File: config.mk
export PLATFORM = asap7
export DESIGN_NAME = fp_normalizer_flat
export DESIGN_NICKNAME = d
export VERILOG_FILES = /design/src/rtl/fp_normalizer_if.sv /design/src/rtl/fp_normalizer.sv /design/src/flat_wrapper.sv
export SDC_FILE = /design/constraint.sdc
export NUM_CORES = 1
export LEC_CHECK = 0
export BUFFER_PORTS_ARGS = -buffer_cell BUFx2_ASAP7_75t_R
export CAP_MARGIN = 5
export CORE_AREA = 2 2 10.3 12.1
export CORNER = BC
export CTS_CLUSTER_DIAMETER = 20
export DETAILED_ROUTE_END_ITERATION = 6
export DIE_AREA = 0 0 12.3 14.1
export PLACE_DENSITY = 0.85
export RECOVER_POWER = 25
export SLEW_MARGIN = 30
export SYNTH_ARGS = -nofsm -noshare
export SYNTH_HDL_FRONTEND = slang
export SYNTH_SLANG_ARGS = --single-unit
export TNS_END_PERCENT = 5
File: constraint.sdc
# times in ps, capacitances in fF
create_clock -name clk -period 386 [get_ports clk]
set_clock_uncertainty 15 [all_clocks]
set_input_delay 0 -clock clk [delete_from_list [all_inputs] [get_ports clk]]
set_output_delay 0 -clock clk [all_outputs]
set_load 2 [all_outputs]
File: src/rtl/fp_normalizer_if.sv
// Handshake and data bundle for fp_normalizer.
// master: the side that supplies adder results and consumes normalized ones.
// slave:  the normalizer itself.
interface fp_normalizer_if;
  logic        in_valid;
  logic        in_ready;
  logic        sign_in;
  logic [7:0]  exp_in;
  logic [27:0] mantis_in;
  logic        out_valid;
  logic        out_ready;
  logic        sign_out;
  logic [7:0]  exp_out;
  logic [27:0] mantis_out;
  logic        overflow;

  modport master (
    output in_valid, sign_in, exp_in, mantis_in, out_ready,
    input  in_ready, out_valid, sign_out, exp_out, mantis_out, overflow
  );

  modport slave (
    input  in_valid, sign_in, exp_in, mantis_in, out_ready,
    output in_ready, out_valid, sign_out, exp_out, mantis_out, overflow
  );
endinterface

File: src/rtl/fp_normalizer.sv
// Floating-point post-add normalizer: IDLE -> SHIFT -> DONE -> IDLE.
// Mantissa layout: bit 27 carry, bit 26 hidden bit, bits 2:0 guard/round/sticky.
// Optional macro FP_NORMALIZER_LZC_EN: normalize with a leading-zero count in a
// single SHIFT cycle instead of one bit per cycle. Results are identical.
module fp_normalizer (
  input logic           clk,
  input logic           rst,
  fp_normalizer_if.slave bus
);

  typedef enum logic [1:0] {StIdle, StShift, StDone} state_e;

  state_e      state_q;
  logic        in_ready_q;
  logic        out_valid_q;
  logic        sign_q;
  logic [7:0]  exp_q;
  logic [27:0] mant_q;
  logic        ovf_q;

  // Result of one SHIFT-state edge.
  logic [7:0]  step_exp;
  logic [27:0] step_mant;
  logic        step_ovf;
  logic        step_done;

`ifdef FP_NORMALIZER_LZC_EN
  logic [4:0]  lz;
  logic [7:0]  limit;
  logic [7:0]  sh;

  // Leading zeros above the first set bit of a 27-bit field (27 if all zero).
  function automatic logic [4:0] lzc27(input logic [26:0] v);
    logic [4:0] res;
    logic       found;
    res   = 5'd27;
    found = 1'b0;
    for (int i = 26; i >= 0; i--) begin
      if (!found && v[i]) begin
        res   = 5'(26 - i);
        found = 1'b1;
      end
    end
    return res;
  endfunction
`endif

  // Next working values for the current SHIFT edge.
  always_comb begin
    step_exp  = exp_q;
    step_mant = mant_q;
    step_ovf  = 1'b0;
    step_done = 1'b1;
`ifdef FP_NORMALIZER_LZC_EN
    lz    = lzc27(mant_q[26:0]);
    limit = 8'd0;
    sh    = 8'd0;
`endif
    if (mant_q[27]) begin
      // Carry out: single right shift, dropped bit folds into sticky.
      if (exp_q >= 8'd254) begin
        step_exp  = 8'd255;
        step_mant = 28'd0;
        step_ovf  = 1'b1;
      end else begin
        step_exp  = exp_q + 8'd1;
        step_mant = {1'b0, mant_q[27:2], mant_q[1] | mant_q[0]};
      end
    end else if (mant_q == 28'd0) begin
      step_exp = 8'd0;
    end else if (mant_q[26]) begin
      step_exp = exp_q;
    end else if (exp_q <= 8'd1) begin
      // No exponent room left: subnormal, mantissa untouched.
      step_exp = 8'd0;
    end else begin
`ifdef FP_NORMALIZER_LZC_EN
      limit     = exp_q - 8'd1;
      sh        = ({3'b000, lz} > limit) ? limit : {3'b000, lz};
      step_mant = mant_q << sh;
      step_exp  = step_mant[26] ? (exp_q - sh) : 8'd0;
`else
      step_mant = {mant_q[26:0], 1'b0};
      step_exp  = exp_q - 8'd1;
      if (step_mant[26]) begin
        step_done = 1'b1;
      end else if (exp_q == 8'd2) begin
        // Reached exp 1 without a hidden bit: report as subnormal.
        step_exp  = 8'd0;
        step_done = 1'b1;
      end else begin
        step_done = 1'b0;
      end
`endif
    end
  end

  // Control FSM with registered handshake and result outputs.
  always_ff @(posedge clk) begin
    if (rst) begin
      state_q     <= StIdle;
      in_ready_q  <= 1'b1;
      out_valid_q <= 1'b0;
      sign_q      <= 1'b0;
      exp_q       <= 8'd0;
      mant_q      <= 28'd0;
      ovf_q       <= 1'b0;
    end else begin
      case (state_q)
        StIdle: begin
          if (bus.in_valid && in_ready_q) begin
            sign_q     <= bus.sign_in;
            exp_q      <= bus.exp_in;
            mant_q     <= bus.mantis_in;
            ovf_q      <= 1'b0;
            in_ready_q <= 1'b0;
            state_q    <= StShift;
          end
        end
        StShift: begin
          exp_q  <= step_exp;
          mant_q <= step_mant;
          ovf_q  <= step_ovf;
          if (step_done) begin
            out_valid_q <= 1'b1;
            state_q     <= StDone;
          end
        end
        StDone: begin
          if (bus.out_ready) begin
            out_valid_q <= 1'b0;
            in_ready_q  <= 1'b1;
            state_q     <= StIdle;
          end
        end
        default: begin
          state_q     <= StIdle;
          in_ready_q  <= 1'b1;
          out_valid_q <= 1'b0;
        end
      endcase
    end
  end

  assign bus.in_ready   = in_ready_q;
  assign bus.out_valid  = out_valid_q;
  assign bus.sign_out   = sign_q;
  assign bus.exp_out    = exp_q;
  assign bus.mantis_out = mant_q;
  assign bus.overflow   = ovf_q;

endmodule

File: src/flat_wrapper.sv
// flat-port wrapper written by rule: the top's interface ports become plain ports
module fp_normalizer_flat 
  (clk, rst, bus_in_valid, bus_sign_in, bus_exp_in, bus_mantis_in, bus_out_ready, bus_in_ready, bus_out_valid, bus_sign_out, bus_exp_out, bus_mantis_out, bus_overflow);
  fp_normalizer_if bus_i ();
  input logic clk;
  input logic rst;
  input wire logic [$bits(bus_i.in_valid)-1:0] bus_in_valid;
  input wire logic [$bits(bus_i.sign_in)-1:0] bus_sign_in;
  input wire logic [$bits(bus_i.exp_in)-1:0] bus_exp_in;
  input wire logic [$bits(bus_i.mantis_in)-1:0] bus_mantis_in;
  input wire logic [$bits(bus_i.out_ready)-1:0] bus_out_ready;
  output wire logic [$bits(bus_i.in_ready)-1:0] bus_in_ready;
  output wire logic [$bits(bus_i.out_valid)-1:0] bus_out_valid;
  output wire logic [$bits(bus_i.sign_out)-1:0] bus_sign_out;
  output wire logic [$bits(bus_i.exp_out)-1:0] bus_exp_out;
  output wire logic [$bits(bus_i.mantis_out)-1:0] bus_mantis_out;
  output wire logic [$bits(bus_i.overflow)-1:0] bus_overflow;
  assign bus_i.in_valid = bus_in_valid;
  assign bus_i.sign_in = bus_sign_in;
  assign bus_i.exp_in = bus_exp_in;
  assign bus_i.mantis_in = bus_mantis_in;
  assign bus_i.out_ready = bus_out_ready;
  assign bus_in_ready = bus_i.in_ready;
  assign bus_out_valid = bus_i.out_valid;
  assign bus_sign_out = bus_i.sign_out;
  assign bus_exp_out = bus_i.exp_out;
  assign bus_mantis_out = bus_i.mantis_out;
  assign bus_overflow = bus_i.overflow;
  fp_normalizer u_core (.clk(clk), .rst(rst), .bus(bus_i));
endmodule
* Yosys cells after proc, flatten, opt, wreduce, memory -nomap -nowiden
Cells that the tools add are included.
** Operators by class
- Add/subtract/negate cells :: 2
- Magnitude comparators :: 2
- Eq/ne operators :: 10
- Muxes and demuxes :: 35
- Bitwise logic cells :: 3
- Reduce and logical (&&, ||, !) cells :: 12
** Operators with widths (count)
- 2-to-1 mux 28 bit :: 4
- 2-to-1 mux 8 bit :: 8
- one-hot mux 28 bit (2 select lines) :: 1
- 2-to-1 mux 27 bit :: 2
- logical NOT 28 bit :: 1
- one-hot mux 8 bit (2 select lines) :: 1
- AND reduction 3 bit :: 5
- 2-to-1 mux 1 bit :: 12
- != test 3 x 2 -> 1 bit (second input constant) :: 3
- adder 8 x 1 -> 8 bit (second input constant) :: 1
- == test 8 x 2 -> 1 bit (second input constant) :: 1
- >= comparator 8 bit (second input constant) :: 1
- less-or-equal comparator 8 x 1 -> 1 bit (second input constant) :: 1
- subtractor 8 x 1 -> 8 bit (second input constant) :: 1
- 2-to-1 mux 2 bit :: 3
- one-hot mux 1 bit (3 select lines) :: 2
- one-hot mux 2 bit (3 select lines) :: 1
- AND reduction 5 bit :: 1
- != test 2 x 1 -> 1 bit (second input constant) :: 2
- != test 4 x 3 -> 1 bit (second input constant) :: 1
- AND reduction 2 bit :: 2
- == test 2 x 1 -> 1 bit (second input constant) :: 1
- == test 2 bit (second input constant) :: 1
- logical NOT 2 bit :: 1
- 6 further kinds :: 7
** Word-level totals
- Bits in registers :: 42

* Logic depth before layout (Yosys ltp)
Gate-level depths: netlist of the first run.
- Word-level depth :: 9
- Depth in mapped cells :: 8

* Worst setup path after synthesis of the first run
OpenSTA, ideal clock, no wires.
- Path kind :: reg-to-reg
- Start :: reg u_core.exp_q[5], in the netlist u_core.bus.exp_out[5]
- End :: reg u_core.mant_q[13], in the netlist u_core.bus.mantis_out[13]
- Setup time :: 15.0 ps
- Arrival time :: 199.4 ps
- Path slack :: 156.6 ps
- Stages on the path, launching flop included :: 9
- Buffers on the path :: 3
- Path through :: DFFHQNx1 > BUFx6f > AND3x2 > AND2x2 > OR4x1 > BUFx6f > OAI21x1 > BUFx3 > AO21x2
** On the way
- Word-level cells in the longest chain between the ends :: 4
- Elaborated cells between the ends (all ways) :: 7
- Classes of those cells :: order compare: 2; eq/ne: 1; mux: 3; reduce/logical: 1
** RTL lines
- start: declaration :: line fp_normalizer.sv:17 : logic [7:0] exp_q;
- start signal: assignment :: line fp_normalizer.sv:113 : exp_q <= bus.exp_in;
- start signal: assignment :: line fp_normalizer.sv:121 : exp_q <= step_exp;
- >= comparator 8 bit :: line fp_normalizer.sv:61 : if (exp_q >= 8'd254) begin
- 2-to-1 mux 27 bit :: line fp_normalizer.sv:61
- 2-to-1 mux 28 bit :: line fp_normalizer.sv:59 : if (mant_q[27]) begin
- one-hot mux 28 bit (2 select lines) :: line fp_normalizer.sv:109 : case (state_q)
- end signal: assignment :: line fp_normalizer.sv:114 : mant_q <= bus.mantis_in;
- end signal: assignment :: line fp_normalizer.sv:122 : mant_q <= step_mant;
- end: declaration :: line fp_normalizer.sv:18 : logic [27:0] mant_q;
Parallel ways exist; a longest one is shown, timed or not.
A chain may end at the register's enable or synchronous reset.

* Final worst setup path of the first run
- Start :: reg u_core.mant_q[27], in the netlist u_core.bus.mantis_out[27]
- End :: reg u_core.mant_q[25], in the netlist u_core.bus.mantis_out[25]
** On the way
- Word-level cells in the longest chain between the ends :: 3
- Elaborated cells between the ends (all ways) :: 7
- Classes of those cells :: eq/ne: 3; mux: 2; reduce/logical: 2
** RTL lines
- logical NOT 28 bit :: line fp_normalizer.sv:69 : end else if (mant_q == 28'd0) begin
- != test 3 x 2 -> 1 bit (no line)
- AND reduction 5 bit (no line)
Parallel ways exist; a longest one is shown, timed or not.

==> results of run 1 <==
## power breakdown
group | internal [uW] | leakage [uW] | switching [uW]
sequential | 229 | 0.00677 | 53.8
combinational | 216 | 0.0280 | 229
clock | 52.8 | 0.000674 | 55.6
## synthesized netlist by cell type (9+ instances only)
master and count:
INVx1_ASAP7_75t_R 45, AO221x1_ASAP7_75t_R 27, AND4x1_ASAP7_75t_R 16, DFFHQNx1_ASAP7_75t_R 42, OR3x1_ASAP7_75t_R 13, OAI21x1_ASAP7_75t_R 13
OA211x2_ASAP7_75t_R 57, AO21x1_ASAP7_75t_R 20, AO21x2_ASAP7_75t_R 20, NAND2x1_ASAP7_75t_R 9, BUFx2_ASAP7_75t_R 24, BUFx6f_ASAP7_75t_R 11
NOR2x1_ASAP7_75t_R 28, AND3x1_ASAP7_75t_R 15
## flip-flops by register name, indices dropped and copies added, names as in the netlist
name,count
u_core.bus.in_ready,1
u_core.state_q,2
u_core.bus.sign_out,1
u_core.bus.exp_out,8
u_core.bus.mantis_out,28
u_core.bus.overflow,1
u_core.bus.out_valid,1
## repair_timing
item                                   4_1_cts  5_1_grt
hold buffers                                95        2
setup endpoints to repair                    0        0
endpoints found under the hold margin       42        2
## final timing paths
kind	from	endpoint	slack, ps	cells past startpoint
max	u_core.bus.mantis_out[27]$_SDFFE_PP0P_	u_core.bus.mantis_out[25]$_SDFFE_PP0P_	62	7
min	bus_mantis_in[3]	u_core.bus.mantis_out[3]$_SDFFE_PP0P_	0.2	5
max reg2reg	u_core.bus.mantis_out[27]$_SDFFE_PP0P_	u_core.bus.mantis_out[25]$_SDFFE_PP0P_	62	7
min reg2reg	u_core.bus.overflow$_SDFFE_PP0P_	u_core.bus.overflow$_SDFFE_PP0P_	32	2
## area by class of cell
class                      count  share of cell area (%)
multi-input combinational    266                    49.0
tap                           72                    3.53
clock buffer                   7                    1.40
timing repair buffer         180                    22.1
sequential                    42                    20.6
inverter                      46                    3.40
## metal layers
layer	part of all wire (%)	global-route usage [%]	up-vias
M7	0	0	-
M6	0	0	0
M5	4.4	2.50	2
M4	12	1.94	64
M3	51	20.4	441
M2	32	18.6	2457
M1	-	-	1771
## cell families (layout without fill, tap and decap cells)
logic type | Yosys count | after routing | synth area share, %
AND/OR/NAND/NOR | 103 | 103 | 20.3
AO/OA/AOI/OAI | 159 | 159 | 39.8
buffers and inverters | 88 | 233 | 12.7
flip-flops | 42 | 42 | 25.8
XOR/XNOR | 4 | 4 | 1.35
## per-stage QoR
step                      std cells  util (%)  cell area (sq um)
after floorplan                 396         -               47.4
after global placement          509      64.7               51.6
after detailed placement        509      64.7               51.6
after CTS                       611      74.5               59.4
after global routing            613      74.6               59.5
final                           613      74.6               59.5
## worst reg2reg max path, stage by stage (launching register included)
cell and delay, ps:
DFFHQNx1_ASAP7_75t_R 70, INVx1_ASAP7_75t_R 47, AOI211x1_ASAP7_75t_R 87, AO221x1_ASAP7_75t_R 44, OAI21x1_ASAP7_75t_R 10, BUFx2_ASAP7_75t_R 18
AOI211x1_ASAP7_75t_R 10, BUFx2_ASAP7_75t_R 18
## layout by cell type (no fill, tap or decap), drive strengths merged, types with 3 or more instances in the layout
cell type / count
AND2: 5
AND3: 16
AND4: 17
AND5: 6
AO21: 40
AO22: 4
AO221: 27
AOI21: 4
AOI211: 4
BUF: 187
DFFHQN: 42
INV: 46
NAND2: 9
NOR2: 28
OA21: 5
OA211: 57
OAI21: 13
OR3: 13
OR4: 7
XNOR2: 3
==> impl_metrics.toml, run 1 <==
[die]
die_height_um = 14.1
start_util_pct = 59.5
die_w_um = 12.3
io_pins = 81
coreArea_sq_um = 79.8
num_rows = 36
fp.dieArea_sq_um = 173

[place]
place.port_buffers = 80
placement.setup.worst_slack_ps = 88.4
dp_hpwl_um = 898
gp_congestion = 0.561

[route]
detailed_router_s_first_iteration_violation_count = 227
drc = 0
vias_per_cell = 7.72
wl_m4_um = 158
wl_m2_um = 437
detailroute.wirelength.m3_um = 691
finalWirelength_um = 1350
ant_nets = 0
drt_first_pass_iters = 4
routed_length_per_instance_um = 2.20
detailroute.via_count = 4735

[yosys]
synth_flop_cell = "DFFHQNx1_ASAP7_75t_R"
synth_top_cell_by_area = "DFFHQNx1_ASAP7_75t_R"
yosysWarnings = 1
postSynthCellCount = 396
summed_instance_area_of_the_synthesized_netlist_sq_um = 47.4
yosys.area.top_type_share_pct = 25.8
portion_of_the_post_synthesis_area_used_by_sequential_elements_pct = 25.8
netlist_top_cells_area = "DFFHQNx1_ASAP7_75t_R (26%), OA211x2_ASAP7_75t_R (14%), AO221x1_ASAP7_75t_R (8.3%)"
postSynthNetCount = 437
yosys_register_bits = 42
syn_area_per_cell_sq_um = 0.120
synth_cell_types = 34
asyncSetResetFlopFracSynth_pct = 0

[sta]
setup_violations = 0
report.final.slew_viol_count = 0
final.hold.worst_slack_ps = 0.164
max_clock_freq_ghz = 3.09
max_transition_margin_pct = 38.0
layout_setup_ws_ps = 62.4
min_period_ps = 324
worst_pin_slew_ps = 198
grt_setup_unrepaired = "no"
hold_violations = 0
finalSetupTns_ps = 0
fin_crit_sh_pct = 83.8

[clocking]
tritoncts_clock_tree = "done"
cts.clk_slew.worst_paths_ps = 31
cts_post_setup_buffers_inserted = 0
cts_max_path_buffers = 2
post_cts_resized = 0
htree_num_levels = 2
cts_root_buf = "BUFx2_ASAP7_75t_R"
cts.sinks = 42
clkLatencyLatePin_ps = 41
cts-buffers-inserted = 5

[worst_setup_path]
critical_path_buf_inv_count = 3
critical_path.max_fanout = 25
critPathSlowestCell = "AOI211x1_ASAP7_75t_R"
critical_path.cell_chain = "INVx1 -> AOI211x1 -> AO221x1 -> OAI21x1 -> BUFx2 -> AOI211x1 -> BUFx2"
critical-path-top-delay-family = "compound AO/OA/AOI/OAI gates"
endpoint_required_time_on_the_critical_path_ps = 405
cp_data_arrival_time_ps = 342
critical_path.endpoint_type = "flip-flop"
worstSetupStartpointType = "flip-flop"
setup.worst_path.class = "flip-flop to flip-flop"
timing.critical_path.slowest_cell_delay_ps = 87

[layout]
antenna-diode-count = 0
combined_flip_flop_and_latch_cell_area_sq_um = 12.2
multi_input_area_sq_um = 29.2
final_layout_size_suffix_gt1_share_pct = 52.3
filler_cell_count = 406
nNetsFinal = 582
syn_to_final_growth_pct = 25.5

[power_and_ir_drop]
power.leakage_uw = 0.0354
power_density_relative_to_cell_area_nw_per_um2 = 14000
irDropWorstVdd_mv = 4.37
design_power_total_uw = 836

[job]
maxCapViolCount = 0

[global_route]
grt_first_pass_wirelength_um = 2100
globalRouteOverflowTotal = 0
grt_max_degree = 43
track_usage_pct = 9.08
grt_pass1_vias = 4337

[hold_path]
timing.hold.worst.class = "input port to flip-flop"

[status]
run_status = "finished, final reports clean"
(Power assumes the default switching activity.)
==> run 2: changes to the inputs <==
--- a/config.mk
+++ b/config.mk
@@ -5,14 +5,15 @@
 export SDC_FILE = /design/constraint.sdc
 export NUM_CORES = 1
 export LEC_CHECK = 0
+export ABC_AREA = 1
 export BUFFER_PORTS_ARGS = -buffer_cell BUFx2_ASAP7_75t_R
 export CAP_MARGIN = 5
-export CORE_AREA = 2 2 10.3 12.1
+export CORE_AREA = 2 2 11.6 13.7
 export CORNER = BC
 export CTS_CLUSTER_DIAMETER = 20
 export DETAILED_ROUTE_END_ITERATION = 6
-export DIE_AREA = 0 0 12.3 14.1
-export PLACE_DENSITY = 0.85
+export DIE_AREA = 0 0 13.6 15.7
+export PLACE_DENSITY = 0.79
 export RECOVER_POWER = 25
 export SLEW_MARGIN = 30
 export SYNTH_ARGS = -nofsm -noshare
==> constraint.sdc (replaced) <==
# times in ps, capacitances in fF
create_clock -name clk -period 270 [get_ports clk]
set_clock_uncertainty 15 [all_clocks]
set_input_delay 0 -clock clk [delete_from_list [all_inputs] [get_ports clk]]
set_output_delay 0 -clock clk [all_outputs]
set_load 2 [all_outputs]
==> run 2 against run 1 <==
Against the previous run:
- first-iteration DRC count fell by 51%
- routed wire length rose by 2.9%
- synthesized area rose by 19%
- cell area rose by 25%
- via count rose by 5.4%
- sequential power rose by 34%
- count of clock-buffer cells in the layout did not move
- die area rose by 23%
- synthesized cell count rose by 29%
- largest power group unchanged
==> impl_metrics.toml, run 2 <==
[status]
run_status = "finished, final reports clean"

[clocking]
tritoncts_clock_tree = "done"
clkLatencyLatePin_ps = 44
htree_num_levels = 2
cts-buffers-inserted = 5
cts_post_setup_buffers_inserted = 0
cts.clk_slew.worst_paths_ps = 21
cts_max_path_buffers = 2
cts.sinks = 42
cts_root_buf = "BUFx4_ASAP7_75t_R"

[route]
detailed_router_s_first_iteration_violation_count = 112
ant_nets = 0
routed_length_per_instance_um = 1.72
vias_per_cell = 6.20
detailroute.via_count = 4993
drt_first_pass_iters = 4
finalWirelength_um = 1390
drc = 0

[sta]
layout_setup_ws_ps = 17.0
finalSetupTns_ps = 0
min_period_ps = 253
fin_crit_sh_pct = 93.7
max_clock_freq_ghz = 3.95
worst_pin_slew_ps = 93.3
report.final.slew_viol_count = 0
grt_setup_unrepaired = "no"
max_transition_margin_pct = 70.9
hold_violations = 0
setup_violations = 0

[yosys]
syn_area_per_cell_sq_um = 0.110
yosysWarnings = 1
synthAdderAreaFrac_pct = 0
yosys-top-cells-count = "NAND2x1_ASAP7_75t_R (113), AOI21x1_ASAP7_75t_R (103), NOR2x1_ASAP7_75t_R (77)"
synth_simple_gate_area_share_pct = 37.6
postSynthNetCount = 553
yosys.cell_count.top_type = "NAND2x1_ASAP7_75t_R"
synth_flop_cell = "DFFHQNx1_ASAP7_75t_R"
yosys_register_bits = 42
postSynthCellCount = 512
synth_cell_types = 27
portion_of_the_post_synthesis_area_used_by_sequential_elements_pct = 21.8
asyncSetResetFlopFracSynth_pct = 0
yosys.area.top_type_share_pct = 21.8
yosys.area_share.xor_xnor_pct = 1.42
summed_instance_area_of_the_synthesized_netlist_sq_um = 56.3
fraction_of_the_mapped_netlist_area_in_compound_gates_pct = 30.0
dominant_combinational_cell_family_by_area_after_synthesis = "simple AND/OR/NAND/NOR gates"
synth_top_cell_by_area = "DFFHQNx1_ASAP7_75t_R"
netlist_top_cells_area = "DFFHQNx1_ASAP7_75t_R (22%), AOI21x1_ASAP7_75t_R (21%), NAND2x1_ASAP7_75t_R (18%)"

[global_route]
globalRouteOverflowTotal = 0
grt_pass1_vias = 4910
grt_busiest_layer = "M3"
use_m4_pct = 2.56
grt_util_m2_pct = 15.5
grt_first_pass_wirelength_um = 2290
track_usage_pct = 8.06
grt_max_degree = 30
grtUsagem3_pct = 18.5

[die]
die_w_um = 13.6
fp.dieArea_sq_um = 214
io_pins = 81
coreArea_sq_um = 108
num_rows = 42
die_height_um = 15.7
start_util_pct = 52.2

[worst_setup_path]
cp_data_arrival_time_ps = 276
critical_path.max_fanout = 29
endpoint_required_time_on_the_critical_path_ps = 293
worstSetupStartpointType = "flip-flop"
critical_path.endpoint_type = "flip-flop"
setup.worst_path.class = "flip-flop to flip-flop"

[place]
placement.setup.worst_slack_ps = 36.3
dp_hpwl_um = 989
gp_congestion = 0.565
place.port_buffers = 80

[layout]
syn_to_final_growth_pct = 31.7
antenna-diode-count = 0
layout.cells.most_common_list = "BUFx2_ASAP7_75t_R (219), NAND2x1_ASAP7_75t_R (113), AOI21x1_ASAP7_75t_R (103)"
max_reg_flops = 28
layout.cells.most_common = "BUFx2_ASAP7_75t_R"
final_layout_size_suffix_gt1_share_pct = 39.4
nNetsFinal = 761

[power_and_ir_drop]
power_density_relative_to_cell_area_nw_per_um2 = 19100
power.leakage_uw = 0.0431
irDropWorstVdd_mv = 6.24

[job]
maxCapViolCount = 0

[hold_path]
timing.hold.worst.class = "input port to flip-flop"
## run 2: repair_timing
action,in CTS,in global routing
endpoints found under the hold margin,42,3
resized for setup,0,0
hold buffers,135,2
## run 2: cells by family after synthesis
kind of cell | after synthesis
simple gates | 229
compound gates | 150
buf+inv | 86
flops | 42
xor+xnor | 5
## run 2: final cells by class
cell class / count / area, sq um
clock inverters: 1 / 0.0729
inverters: 54 / 2.46
clock buffers: 7 / 0.656
repair buffers: 233 / 17.4
well taps: 84 / 2.45
multi-input cells: 384 / 38.9
fillers: 570 / 33.6
flip-flops and latches: 42 / 12.2
## run 2: power by group
group | internal [uW] | total [uW] | leakage [uW] | switching [uW]
Clock | 56.0 | 140 | 0.000516 | 83.8
Combinational | 360 | 896 | 0.0358 | 536
Sequential | 311 | 378 | 0.00678 | 67.4
## run 2: critical path, stage by stage, from the launching register on
cell and delay [ps]:
DFFHQNx1_ASAP7_75t_R 58, INVx2_ASAP7_75t_R 17, NAND3x1_ASAP7_75t_R 28, OAI21x1_ASAP7_75t_R 22
INVx2_ASAP7_75t_R 10, BUFx6f_ASAP7_75t_R 23, NAND2x1_ASAP7_75t_R 12, AOI21x1_ASAP7_75t_R 12
NAND2x1_ASAP7_75t_R 8, AOI21x1_ASAP7_75t_R 11, BUFx2_ASAP7_75t_R 17
## run 2: path summary, 6_finish.rpt
check	startpoint	end	slack [ps]	cells past startpoint
worst max-delay path	u_core.bus.exp_out[5]$_SDFFE_PP0P_	u_core.bus.mantis_out[16]$_SDFFE_PP0P_	17	10
worst min register to register	u_core.bus.out_valid$_SDFFE_PP0P_	u_core.bus.out_valid$_SDFFE_PP0P_	31	2
worst max register to register	u_core.bus.exp_out[5]$_SDFFE_PP0P_	u_core.bus.mantis_out[16]$_SDFFE_PP0P_	17	10
worst min-delay path	rst	u_core.bus.mantis_out[12]$_SDFFE_PP0P_	2	4
## run 2: layer usage
layer	routed length, um	share of wire [%]	vias to the layer above
M7	0	0	-
M6	0	0	0
M5	50	3.6	0
M4	136	9.8	50
M3	748	54	274
M2	450	32	2632
M1	-	-	2037
## run 2: through the flow
| step | total power (uW) | std cells | util [%] | instance area, sq um | hold slack [ps] |
|---|---|---|---|---|---|
| floorplan | 1080 | 512 | - | 56.3 | -10.4 |
| global placement | 1190 | 660 | 58.9 | 63.5 | 2.19 |
| detailed placement | 1200 | 660 | 58.9 | 63.5 | 2.44 |
| CTS | 1410 | 803 | 68.7 | 74.0 | -10.5 |
| global route | 1470 | 805 | 68.8 | 74.1 | 1.85 |
| finish | 1410 | 805 | 68.8 | 74.1 | 2.06 |
